[src/rtl/jk_drive_sequencer.sv]
// rtl/jk_drive_sequencer.sv - buffered target-Q sequencer driving an external JK flip-flop
module jk_drive_sequencer #(
  parameter int DEPTH = 8,
  parameter int CNT_W = 8
) (
  input  logic                     clk,
  input  logic                     reset,
  input  logic                     in_valid,
  input  logic                     in_bit,
  output logic                     in_ready,
  input  logic                     go,
  input  logic                     err_clr,
  output logic                     ff_enabled,
  output logic                     ff_j,
  output logic                     ff_k,
  input  logic                     ff_q,
  output logic                     busy,
  output logic [$clog2(DEPTH):0]   fill,
  output logic                     err,
  output logic [CNT_W-1:0]         err_count
);

  localparam int AW = $clog2(DEPTH);
  localparam logic [AW:0] FULL_CNT = (AW+1)'(DEPTH);

  typedef enum logic [1:0] {
    S_IDLE  = 2'd0,
    S_WAIT  = 2'd1,
    S_CHECK = 2'd2
  } state_t;

  state_t            state_q, state_d;
  logic [DEPTH-1:0]  mem_q, mem_d;
  logic [AW-1:0]     wr_ptr_q, wr_ptr_d;
  logic [AW-1:0]     rd_ptr_q, rd_ptr_d;
  logic [AW:0]       count_q, count_d;
  logic              exp_q, exp_d;
  logic              en_q, en_d;
  logic              j_q, j_d;
  logic              k_q, k_d;
  logic              err_q, err_d;
  logic [CNT_W-1:0]  cnt_q, cnt_d;

  logic              push;
  logic              pop;
  logic              target;
  logic              mismatch;

  assign in_ready = (count_q != FULL_CNT);
  assign push     = in_valid && in_ready;
  assign target   = mem_q[rd_ptr_q];
  // Feedback is only meaningful two edges after the issue edge, i.e. in CHECK.
  assign mismatch = (state_q == S_CHECK) && (ff_q != exp_q);

  // Next-state and command generation; a command is issued from IDLE or CHECK.
  always_comb begin
    state_d = state_q;
    en_d    = 1'b0;
    j_d     = 1'b0;
    k_d     = 1'b0;
    exp_d   = exp_q;
    pop     = 1'b0;
    case (state_q)
      S_IDLE, S_CHECK: begin
        if (go && (count_q != '0)) begin
          pop     = 1'b1;
          en_d    = 1'b1;
          // Excitation with don't-cares forced to 0: set only on 0->1, reset only on 1->0.
          j_d     = ~ff_q & target;
          k_d     = ff_q & ~target;
          exp_d   = target;
          state_d = S_WAIT;
        end else begin
          state_d = S_IDLE;
        end
      end
      S_WAIT:  state_d = S_CHECK;
      default: state_d = S_IDLE;
    endcase
  end

  // FIFO bookkeeping; a full FIFO refuses pushes even when popping on the same edge.
  always_comb begin
    mem_d    = mem_q;
    wr_ptr_d = wr_ptr_q;
    rd_ptr_d = rd_ptr_q;
    count_d  = count_q;
    if (push) begin
      mem_d[wr_ptr_q] = in_bit;
      wr_ptr_d        = wr_ptr_q + AW'(1);
    end
    if (pop) begin
      rd_ptr_d = rd_ptr_q + AW'(1);
    end
    case ({push, pop})
      2'b10:   count_d = count_q + (AW+1)'(1);
      2'b01:   count_d = count_q - (AW+1)'(1);
      default: count_d = count_q;
    endcase
  end

  // Sticky error flag and saturating counter; a clear loses to a same-edge mismatch.
  always_comb begin
    err_d = err_q;
    cnt_d = cnt_q;
    if (err_clr) begin
      err_d = 1'b0;
      cnt_d = '0;
    end
    if (mismatch) begin
      err_d = 1'b1;
      if (cnt_d != '1) begin
        cnt_d = cnt_d + CNT_W'(1);
      end
    end
  end

  // State, FIFO and output registers with immediate asynchronous reset.
  always_ff @(posedge clk or posedge reset) begin
    if (reset) begin
      state_q  <= S_IDLE;
      mem_q    <= '0;
      wr_ptr_q <= '0;
      rd_ptr_q <= '0;
      count_q  <= '0;
      exp_q    <= 1'b0;
      en_q     <= 1'b0;
      j_q      <= 1'b0;
      k_q      <= 1'b0;
      err_q    <= 1'b0;
      cnt_q    <= '0;
    end else begin
      state_q  <= state_d;
      mem_q    <= mem_d;
      wr_ptr_q <= wr_ptr_d;
      rd_ptr_q <= rd_ptr_d;
      count_q  <= count_d;
      exp_q    <= exp_d;
      en_q     <= en_d;
      j_q      <= j_d;
      k_q      <= k_d;
      err_q    <= err_d;
      cnt_q    <= cnt_d;
    end
  end

  assign ff_enabled = en_q;
  assign ff_j       = j_q;
  assign ff_k       = k_q;
  assign busy       = (state_q != S_IDLE);
  assign fill       = count_q;
  assign err        = err_q;
  assign err_count  = cnt_q;

endmodule

[config.mk]
export PLATFORM = asap7
export DESIGN_NAME = jk_drive_sequencer
export DESIGN_NICKNAME = d
export VERILOG_FILES = /design/src/rtl/jk_drive_sequencer.sv
export SDC_FILE = /design/constraint.sdc
export NUM_CORES = 1
export LEC_CHECK = 0
export ABC_AREA = 1
export BUFFER_PORTS_ARGS = -buffer_cell BUFx2_ASAP7_75t_R
export CAP_MARGIN = 5
export CORE_ASPECT_RATIO = 0.9
export CORE_MARGIN = 1
export CORE_UTILIZATION = 60
export CORNER = BC
export CTS_BUF_LIST = BUFx4_ASAP7_75t_R BUFx8_ASAP7_75t_R
export DETAILED_ROUTE_END_ITERATION = 16
export PLACE_DENSITY = 0.83
export SYNTH_ARGS = -nofsm -noshare
export SYNTH_HDL_FRONTEND = slang
export SYNTH_SLANG_ARGS = --single-unit
[constraint.sdc]
# times in ps, capacitances in fF
create_clock -name clk -period 640 [get_ports clk]
set_input_delay 128 -clock clk [delete_from_list [all_inputs] [get_ports clk]]
set_output_delay 128 -clock clk [all_outputs]
set_load 2 [all_outputs]
Yosys cells after proc, flatten, opt, wreduce, memory -nomap -nowiden --
Index checks and enable logic that the tools add are counted.
Word-level totals: output and inout bits 18, flip-flop bits (word level) 33, bits of input ports 7, logic and storage cells 60
Operators by class: reduce and logical (&&, ||, !) cells 11, mux-type cells 19, $lt $le $gt $ge 3, equality and inequality tests 7, bitwise operators 4, add/subtract/negate cells 5
Operator list (number):
- two-way mux 8 bit | 3
- two-way mux 1 bit | 11
- adder 8 x 1 -> 8 bit, second input constant | 1
- bitwise mux 8 bit | 1
- less-than comparator 3 x 4 -> 1 bit, second input constant | 2
- != test 8 bit, second input constant | 1
- case mux 4 bit (2 select lines) | 1
- adder 3 x 1 -> 3 bit, second input constant | 2
- nonzero test 2 bit | 3
- adder 4 x 1 -> 4 bit, second input constant | 1
- equality test 2 x 1 -> 1 bit, second input constant | 2
- equality test 2 bit, second input constant | 2
- logical AND 1 bit | 4
- != test 4 bit, second input constant | 1
- case mux 2 bit (2 select lines) | 1
- nonzero test 4 bit | 1
- subtractor 4 x 1 -> 4 bit, second input constant | 1
- binary-select mux 1 bit (select 3 bit) | 1
- demux 1 bit (select 3 bit) | 1
- greater-or-equal comparator 3 x 1 -> 1 bit, second input constant | 1
- AND 1 bit | 2
- zero test 2 bit | 1
- NOT 1 bit | 2
- AND reduction 2 bit | 1
- 2 further kinds | 2

Logic depth before layout (Yosys ltp) --
Gate-level depths: netlist of the first run.
word-level depth 6, depth in mapped cells 9, mapped depth without buffers 9

Worst setup path before layout of the first run --
OpenSTA, ideal clock, no wires.
kind input -> register, start point input go, end point register count_q[2] (netlist: fill[2]), setup time 14.9 ps, data arrival time 271.3 ps, setup slack 353.8 ps, buffers on the path 0, stages on the path 9, data required time 625.1 ps, cells stage by stage NAND2x1 AOI21x1 INVx5 NOR2x2 FAx1 XOR2x2 AND3x1 AOI21x1 NAND2x1
Between the ends: cells in the longest elaborated chain, start to end 5, elaborated cells on any way between the ends 7, those cells by class eq/ne: 2; mux: 3; reduce/logical: 2
Ends and longest elaborated chain:
- start: declaration | line 11 | input logic go,
- logical AND 1 bit * | line 65 | if (go && (count_q != '0)) begin
- two-way mux 1 bit * (2 in series)
- named net en_d | line 38 | logic en_q, en_d;
- equality test 2 x 1 -> 1 bit / equality test 2 bit (equally long branches) | line 95 | case ({push, pop})
- case mux 4 bit (2 select lines) / nonzero test 2 bit (equally long branches)
- end signal: assignment | line 137 | count_q <= count_d;
- end: declaration | line 36 | logic [AW:0] count_q, count_d;
Mark *: on every way through the listed nets, which the timed path passes. The rest lies on a longest branch. A chain may end at the register's enable or synchronous reset.

Worst setup path in the final report of the first run --
start point register count_q[2] (netlist: fill[2]), end point output in_ready
Between the ends: cells in the longest elaborated chain, start to end 1
Ends and longest elaborated chain:
- != test 4 bit | line 49 | assign in_ready = (count_q != FULL_CNT);
- end: declaration | line 10 | output logic in_ready,
Every way passes these cells.

==> results.yml, run 1 <==
status:
  status: "finished clean"
setup_path:
  path_cells: "INVx2, NOR2x1, NAND2x1, BUFx2"
  r2r_slack_ps: 385
  r2r_end: "fill[2]$_DFFE_PP0P_"
  timing_worst_setup_path_type: "reg -> out"
  cp.arrival_ps: 150
  crit_fanout: 4
  worstPathRequired_ps: 512
  r2r-start: "fill[2]$_DFFE_PP0P_"
  end_kind: "output port"
  start_kind: "register"
  rr_worst_depth: 9
  critPathSlowestCell: "DFFASRHQNx1"
  startpoint: "fill[2]$_DFFE_PP0P_"
  slowest_delay_ps: 53
power:
  intPower_uw: 236
  p_seq_share_pct: 34.7
  p_leak_nw: 16.6
  powerDensity_mw_per_mm2: 11600
  pwr-share-clk_pct: 14.6
  ir_worst_vdd_v: 0.00237
  p_switching_uw: 155
  p_sw_share_pct: 39.7
  p_comb_share_pct: 50.8
synth:
  synth-seq-cells: 32
  synth.largest_area_cell: "DFFASRHQNx1"
  yosys.area.top_type_share_pct: 42.3
  yosysMostFrequentCell: "INVx1"
  synthArstFlopShare_pct: 100
  syn_area_um2: 28.7
  ys_types: 31
  synth-seq-area-share_pct: 42.3
  synth_area_per_cell_um2: 0.139
  synthCells: 206
  yosys_warnings: 1
  yosys-top-cells-count: "INVx1, DFFASRHQNx1, NAND2x1, NOR2x1, AOI21x1"
  ys.flop_type: "DFFASRHQNx1"
  netlist_top_cells_area: "DFFASRHQNx1, NAND2x1, NOR2x1, INVx1, XOR2x2"
timing:
  rsz0062_at_grt: "no"
  slew_violations: 0
  slew_headroom_pct: 36.9
  timing.final.crit_share_pct: 43.4
  fin_hold_ws_ps: 48.4
  fin_setup_tns_ps: 0
  finalSetupViolCount: 0
  finalCriticalPeriod_ps: 278
  fmax_ghz: 3.60
  timing_worst_slew_pin_value_ps: 202
  finalHoldViolations: 0
  finClkSkew_ps: 2.11
floorplan:
  io_pins: 25
  die_width_um: 9.29
  num_rows: 24
  design.die.area_um2: 79.5
  core_um2: 46.9
  die_h_um: 8.56
  start_util_pct: 61.2
clock_network:
  cts_tree: "built"
  cts.hold.buffers_added: 0
  cts_max_level: 2
  numCtsBuffers: 5
  ctsResizeCount: 0
  postCtsSetupBuffers: 0
  cts_root_buf: "BUFx4"
  clk_pin_slew_ps: 14
  clk_path_buf_depth: 2
  cts_sinks: 32
  insertion_delay_ps: 40
global_route:
  overflow: 0
  grt_pass1_wl_um: 721
  grt_use_total_pct: 7.01
  grt_pass1_vias: 1702
  grt_max_degree: 33
place:
  dp_cells: 306
  routabilityCongestion: 0.501
  hpwl_um: 336
  io_buffers: 24
drt:
  drt_iter0_drc: 27
  dr.pass1.iters: 3
  viasPerCell: 5.87
  ant_nets: 0
  wl_um: 428
  vias: 1836
  drc_errors: 0
  wl_per_cell_um: 1.37
final_layout:
  stdcell_count: 313
  fin_util_pct: 71.9
  n_antenna_cell: 0
  fillers: 266
  fin_nets: 273
  drive_above_1_share_pct: 25.3
  area_growth_syn_to_layout_pct: 17.5
job:
  maxCapViolations: 0
hold_path:
  whs_path_depth: 2
  min_to: "err$_DFFE_PP0P_"
  hold_start: "err$_DFFE_PP0P_"
  hold_path.class: "reg -> reg"
[stage by stage]
stage	setup slack, ps	area, um^2	power (mW)
global route	356	33.7	0.405
floorplan	354	30.1	0.310
global placement	326	32.9	0.335
finish	362	33.7	0.391
detailed placement	324	32.9	0.337
CTS	362	33.7	0.393
[layer usage]
metal  up-vias  global-route usage (%)  wire length [um]  part of all wire [%]
M5           0                    2.94                17                   4.0
M4          19                    2.81                34                   7.9
M6           0                       0                 0                     0
M3          76                    13.0               208                    49
M7           -                       0                 0                     0
M2        1026                    15.8               167                    39
M1         715                       -                 -                     -
[state kept, by name, indices dropped and copies added (netlist names)]
name        count
ff_j            1
ff_k            1
exp_q           1
err             1
ff_enabled      1
rd_ptr_q        3
wr_ptr_q        3
state_q         1
fill            4
mem_q           8
err_count       8
[final cells by class]
type                    count  area (um^2)  area share (%)
flip-flops and latches     32         12.1            36.0
repair buffers             24         1.75            5.19
tie cells                  32         1.40            4.15
multi-input cells         133         14.5            43.0
clock buffers               7        0.860            2.55
well taps                  48         1.40            4.15
inverters                  37         1.69            5.02
[layout by cell type, fill, tap and decap left out, drive strengths merged, types with 2 or more instances in the layout]
cell type   n
AND2       10
AND3        7
AO21        6
AOI21      11
BUF        31
DFFASRHQN  32
INV        37
NAND2      30
NAND3       6
NOR2       24
NOR3        4
OA21        8
OAI21       8
OR2         2
TIEHI      32
XNOR2       2
XOR2       10
[power by group through the flow]
stage	logic, mW	clock network [mW]	registers [mW]
6_report	0.199	0.0570	0.136
3_3_place_gp	0.197	0	0.137
5_1_grt	0.208	0.0598	0.138
2_1_floorplan	0.176	0	0.134
4_1_cts	0.200	0.0573	0.136
3_5_place_dp	0.199	0	0.138
[worst max-delay path by stage]
stage | slack, ps | endpoint
floorplan | 354 | fill[2]$_DFFE_PP0P_
global placement | 326 | fill[2]$_DFFE_PP0P_
detailed placement | 324 | fill[2]$_DFFE_PP0P_
CTS | 362 | in_ready
global route | 356 | in_ready
finish | 362 | in_ready
[worst max-delay path, delay by kind of cell, from the launching register on]
family,cells,cell delay (ps)
buffers and inverters,2,31
DFF,1,53
and+or+nand+nor,2,24
[cell families after synthesis]
group | after synthesis | synth area share, %
simple gates | 85 | 29.6
buf+inv | 40 | 7.11
compound gates | 35 | 13.4
flops | 32 | 42.3
xor+xnor | 12 | 6.75
fa+ha+maj | 1 | 0.711
other cells | 1 | 0.152
(Power assumes the default switching activity.)
==> inputs of run 2 (changes only) <==
CORE_UTILIZATION = 54   (was 60)
PLACE_DENSITY = 0.79   (was 0.83)
clock period = 240 ps   (was 640 ps; I/O delays follow)
==> results.yml, run 2 (synthesis gave the netlist of run 1 again) <==
floorplan:
  num_rows: 25
  io_pins: 25
  design.die.area_um2: 86.4
  start_util_pct: 55.9
  core_um2: 51.4
  die_h_um: 8.92
  die_width_um: 9.69
setup_path:
  end_kind: "register"
  start_kind: "register"
  worstPathRequired_ps: 269
  r2r_slack_ps: 21
  crit_fanout: 4
  timing_worst_setup_path_type: "reg -> reg"
  cp.arrival_ps: 248
  startpoint: "fill[2]$_DFFE_PP0P_"
  r2r-start: "fill[2]$_DFFE_PP0P_"
power:
  intPower_uw: 617
  pwr-share-clk_pct: 13.5
  p_sw_share_pct: 40.5
  p_comb_share_pct: 51.6
  p_leak_nw: 16.7
  powerDensity_mw_per_mm2: 30500
  p_seq_share_pct: 34.9
  p_switching_uw: 421
  finalPower_mw: 1.04
  ir_worst_vdd_v: 0.00568
final_layout:
  n_antenna_cell: 0
  area_growth_syn_to_layout_pct: 18.7
  drive_above_1_share_pct: 26.7
  fin_nets: 277
  final_common_cell: "INVx1"
  fillers: 291
  final_cell_mix: "INVx1, DFFASRHQNx1, TIEHIx1"
  fin_util_pct: 66.3
global_route:
  overflow: 0
  grt_use_total_pct: 6.89
  grt_pass1_vias: 1698
  grt_max_degree: 33
  grt_pass1_wl_um: 730
clock_network:
  ctsResizeCount: 0
  cts_sinks: 32
  postCtsSetupBuffers: 0
  cts_max_level: 2
  numCtsBuffers: 5
  cts.hold.buffers_added: 0
  cts_tree: "built"
  clk_pin_slew_ps: 16
  clk_path_buf_depth: 2
  insertion_delay_ps: 41
  cts_root_buf: "BUFx4"
timing:
  fin_setup_tns_ps: 0
  slew_violations: 0
  finalCriticalPeriod_ps: 219
  fmax_ghz: 4.57
  finalSetupViolCount: 0
  finalHoldViolations: 0
  slew_headroom_pct: 77.9
  finClkSkew_ps: 2.15
  rsz0062_at_grt: "no"
  timing_worst_slew_pin_value_ps: 70.6
  timing.final.crit_share_pct: 91.2
drt:
  dr.pass1.iters: 3
  vias: 1800
  route.m4.wl_um: 33
  viasPerCell: 5.63
  wl_um: 432
  ant_nets: 0
  drt_iter0_drc: 23
  wl_per_cell_um: 1.35
  wl_m2_um: 167
  dr_wl_m3_um: 215
  drc_errors: 0
job:
  maxCapViolations: 0
hold_path:
  hold_start: "ff_q"
  hold_path.class: "in -> reg"
status:
  status: "finished clean"
place:
  hpwl_um: 340
  routabilityCongestion: 0.526
  io_buffers: 24
-- run 2: path summary, 6_finish.rpt --
| path | to | cells past startpoint |
|---|---|---|
| setup / recovery | fill[2]$_DFFE_PP0P_ | 9 |
| hold / removal | ff_j$_DFF_PP0_ | 2 |
| setup reg to reg | fill[2]$_DFFE_PP0P_ | 9 |
| hold reg to reg | mem_q[4]$_DFFE_PP0P_ | 2 |
| max in group asynchronous | mem_q[5]$_DFFE_PP0P_ | 3 |
| min in group asynchronous | err_count[0]$_DFF_PP0_ | 3 |
-- run 2: cell type report --
class / count / area [um^2] / area share, %
Clock buffer: 6 / 0.685 / 2.01
Clock inverter: 2 / 0.117 / 0.342
Inverter: 37 / 1.69 / 4.96
Multi-Input combinational cell: 133 / 14.5 / 42.5
Sequential cell: 32 / 12.1 / 35.6
Tap cell: 50 / 1.46 / 4.28
Tie cell: 32 / 1.40 / 4.11
Timing Repair Buffer: 28 / 2.10 / 6.16
-- run 2: per-layer routing --
layer / vias up / track usage (%) / share of wire, %
M6: 0 / 0 / 0
M2: 986 / 14.6 / 39
M3: 72 / 13.6 / 50
M5: 0 / 2.67 / 3.7
M1: 725 / - / -
M4: 17 / 2.84 / 7.6
M7: - / 0 / 0
-- run 2: worst max-delay path: stages, from the launching register on --
cell	delay, ps
DFFASRHQNx1	54
INVx2	16
NOR2x1	14
AOI21x1	17
NOR2x2	17
FAx1	20
XOR2x2	31
AND3x1	20
AOI21x1	9
NAND2x1	9
-- run 2: metrics by stage --
stage	hold slack, ps	instances	instance area (um^2)	worst slack (ps)
floorplan	43.7	237	30.1	18.4
global placement	47.9	312	33.3	27.9
detailed placement	47.9	312	33.3	22.5
CTS	16.0	320	34.1	19.6
global route	15.3	320	34.1	12.3
finish	16.4	320	34.1	21.1
-- run 2: power by group through the flow --
stage | clock (mW) | combinational, mW | sequential [mW]
final | 0.141 | 0.535 | 0.362
after global routing | 0.148 | 0.560 | 0.367
after CTS | 0.143 | 0.539 | 0.362
after detailed placement | 0 | 0.537 | 0.367
after global placement | 0 | 0.533 | 0.364
after floorplan | 0 | 0.469 | 0.357
==> inputs of run 3 (changes only) <==
CORE_ASPECT_RATIO = 1.5   (was 0.9)
SKIP_LAST_GASP = 1   (was default)
SLEW_MARGIN = 20   (was default)
==> results.yml, run 3 (synthesis gave the netlist of run 1 again) <==
floorplan:
  start_util_pct: 56.5
  die_h_um: 10.9
  design.die.area_um2: 86.9
  io_pins: 25
  core_um2: 50.9
  die_width_um: 7.95
  num_rows: 32
timing:
  setup_ws_ps: 19.4
  finalSetupViolCount: 0
  fin_setup_tns_ps: 0
  timing.final.crit_share_pct: 91.9
  rsz0062_at_grt: "no"
  slew_headroom_pct: 76.9
  finalCriticalPeriod_ps: 221
  fmax_ghz: 4.53
  slew_violations: 0
  timing_worst_slew_pin_value_ps: 74.0
  finalHoldViolations: 0
  finClkSkew_ps: 2.25
global_route:
  grt_pass1_wl_um: 717
  grt_pass1_vias: 1719
  grt_max_degree: 33
  overflow: 0
  grt_use_total_pct: 6.41
final_layout:
  area_growth_syn_to_layout_pct: 20.3
  n_antenna_cell: 0
  drive_above_1_share_pct: 26.4
  final_common_cell: "INVx1"
  fin_nets: 277
  design_area_um2: 34.5
  fillers: 294
  final_cell_mix: "INVx1, DFFASRHQNx1, TIEHIx1"
setup_path:
  cp.depth: 9
  start_kind: "register"
  path_common_cell: "AOI21x1"
  cp_top_family: "simple AND/OR/NAND/NOR gates"
  timing_worst_setup_path_type: "reg -> reg"
  path_cells: "INVx2, NOR2x1, AOI21x1, NOR2x2, FAx1, XOR2x2, AND3x1, AOI21x1, NAND2x1"
  worstPathRequired_ps: 267
  rr_worst_depth: 9
  slowest_delay_ps: 53
  critical_path_buf_inv_count: 1
  end_kind: "register"
  crit_fanout: 4
  cp.arrival_ps: 248
  critPathSlowestCell: "DFFASRHQNx1"
power:
  p_leak_nw: 16.8
  finalPower_mw: 1.05
  ir_worst_vdd_v: 0.0108
  powerDensity_mw_per_mm2: 30400
place:
  hpwl_um: 347
  routabilityCongestion: 0.528
  io_buffers: 24
  dp_slack_ps: 20.0
  place_area_um2: 33.7
clock_network:
  ctsResizeCount: 0
  clk_path_buf_depth: 2
  cts.hold.buffers_added: 0
  cts_root_buf: "BUFx4"
  postCtsSetupBuffers: 0
  clk_pin_slew_ps: 15
  numCtsBuffers: 5
  cts_sinks: 32
  insertion_delay_ps: 40
  cts_max_level: 2
  cts_tree: "built"
drt:
  drc_errors: 0
  drt_iter0_drc: 16
  wl_um: 424
  vias: 1785
  dr.pass1.iters: 2
  viasPerCell: 5.36
  ant_nets: 0
  wl_per_cell_um: 1.27
job:
  maxCapViolations: 0
hold_path:
  hold_path.class: "in -> reg"
  whs_path_depth: 2
status:
  status: "finished clean"
run 3: final timing paths:
kind | slack (ps) | startpoint | to
worst max-delay path | 19 | fill[2]$_DFFE_PP0P_ | fill[2]$_DFFE_PP0P_
worst min-delay path | 18 | ff_q | ff_j$_DFF_PP0_
worst max register to register | 19 | fill[2]$_DFFE_PP0P_ | fill[2]$_DFFE_PP0P_
worst min register to register | 48 | mem_q[1]$_DFFE_PP0P_ | mem_q[1]$_DFFE_PP0P_
max in group asynchronous | 189 | reset | rd_ptr_q[0]$_DFFE_PP0P_
min in group asynchronous | 31 | reset | state_q[1]$_DFF_PP0_
run 3: cell type report:
cell class | count | area, um^2 | share of cell area [%]
inverters | 37 | 1.69 | 4.90
multi-input cells | 133 | 14.5 | 42.0
repair buffers | 28 | 2.10 | 6.08
clock buffers | 7 | 0.860 | 2.49
well taps | 64 | 1.87 | 5.40
tie cells | 32 | 1.40 | 4.05
flip-flops and latches | 32 | 12.1 | 35.1
run 3: through the flow:
stage / util [%] / hold WS, ps / cells
floorplan: - / 43.7 / 237
global placement: 66.2 / 47.5 / 326
detailed placement: 66.2 / 47.3 / 326
CTS: 67.9 / 17.5 / 333
global route: 67.9 / 17.5 / 333
finish: 67.9 / 18.2 / 333
run 3: power breakdown:
group	switching [mW]	total [mW]	internal (mW)
clock	0.0653	0.152	0.0870
sequential	0.0747	0.361	0.286
combinational	0.275	0.535	0.260
total	0.415	1.05	0.633
run 3: routing by layer:
metal,wire length [um],share of wire [%],GRT usage (%)
M2,136,32,12.2
M3,238,56,14.2
M4,29,6.8,1.80
M5,20,4.7,2.88
M6,0,0,0
M7,0,0,0
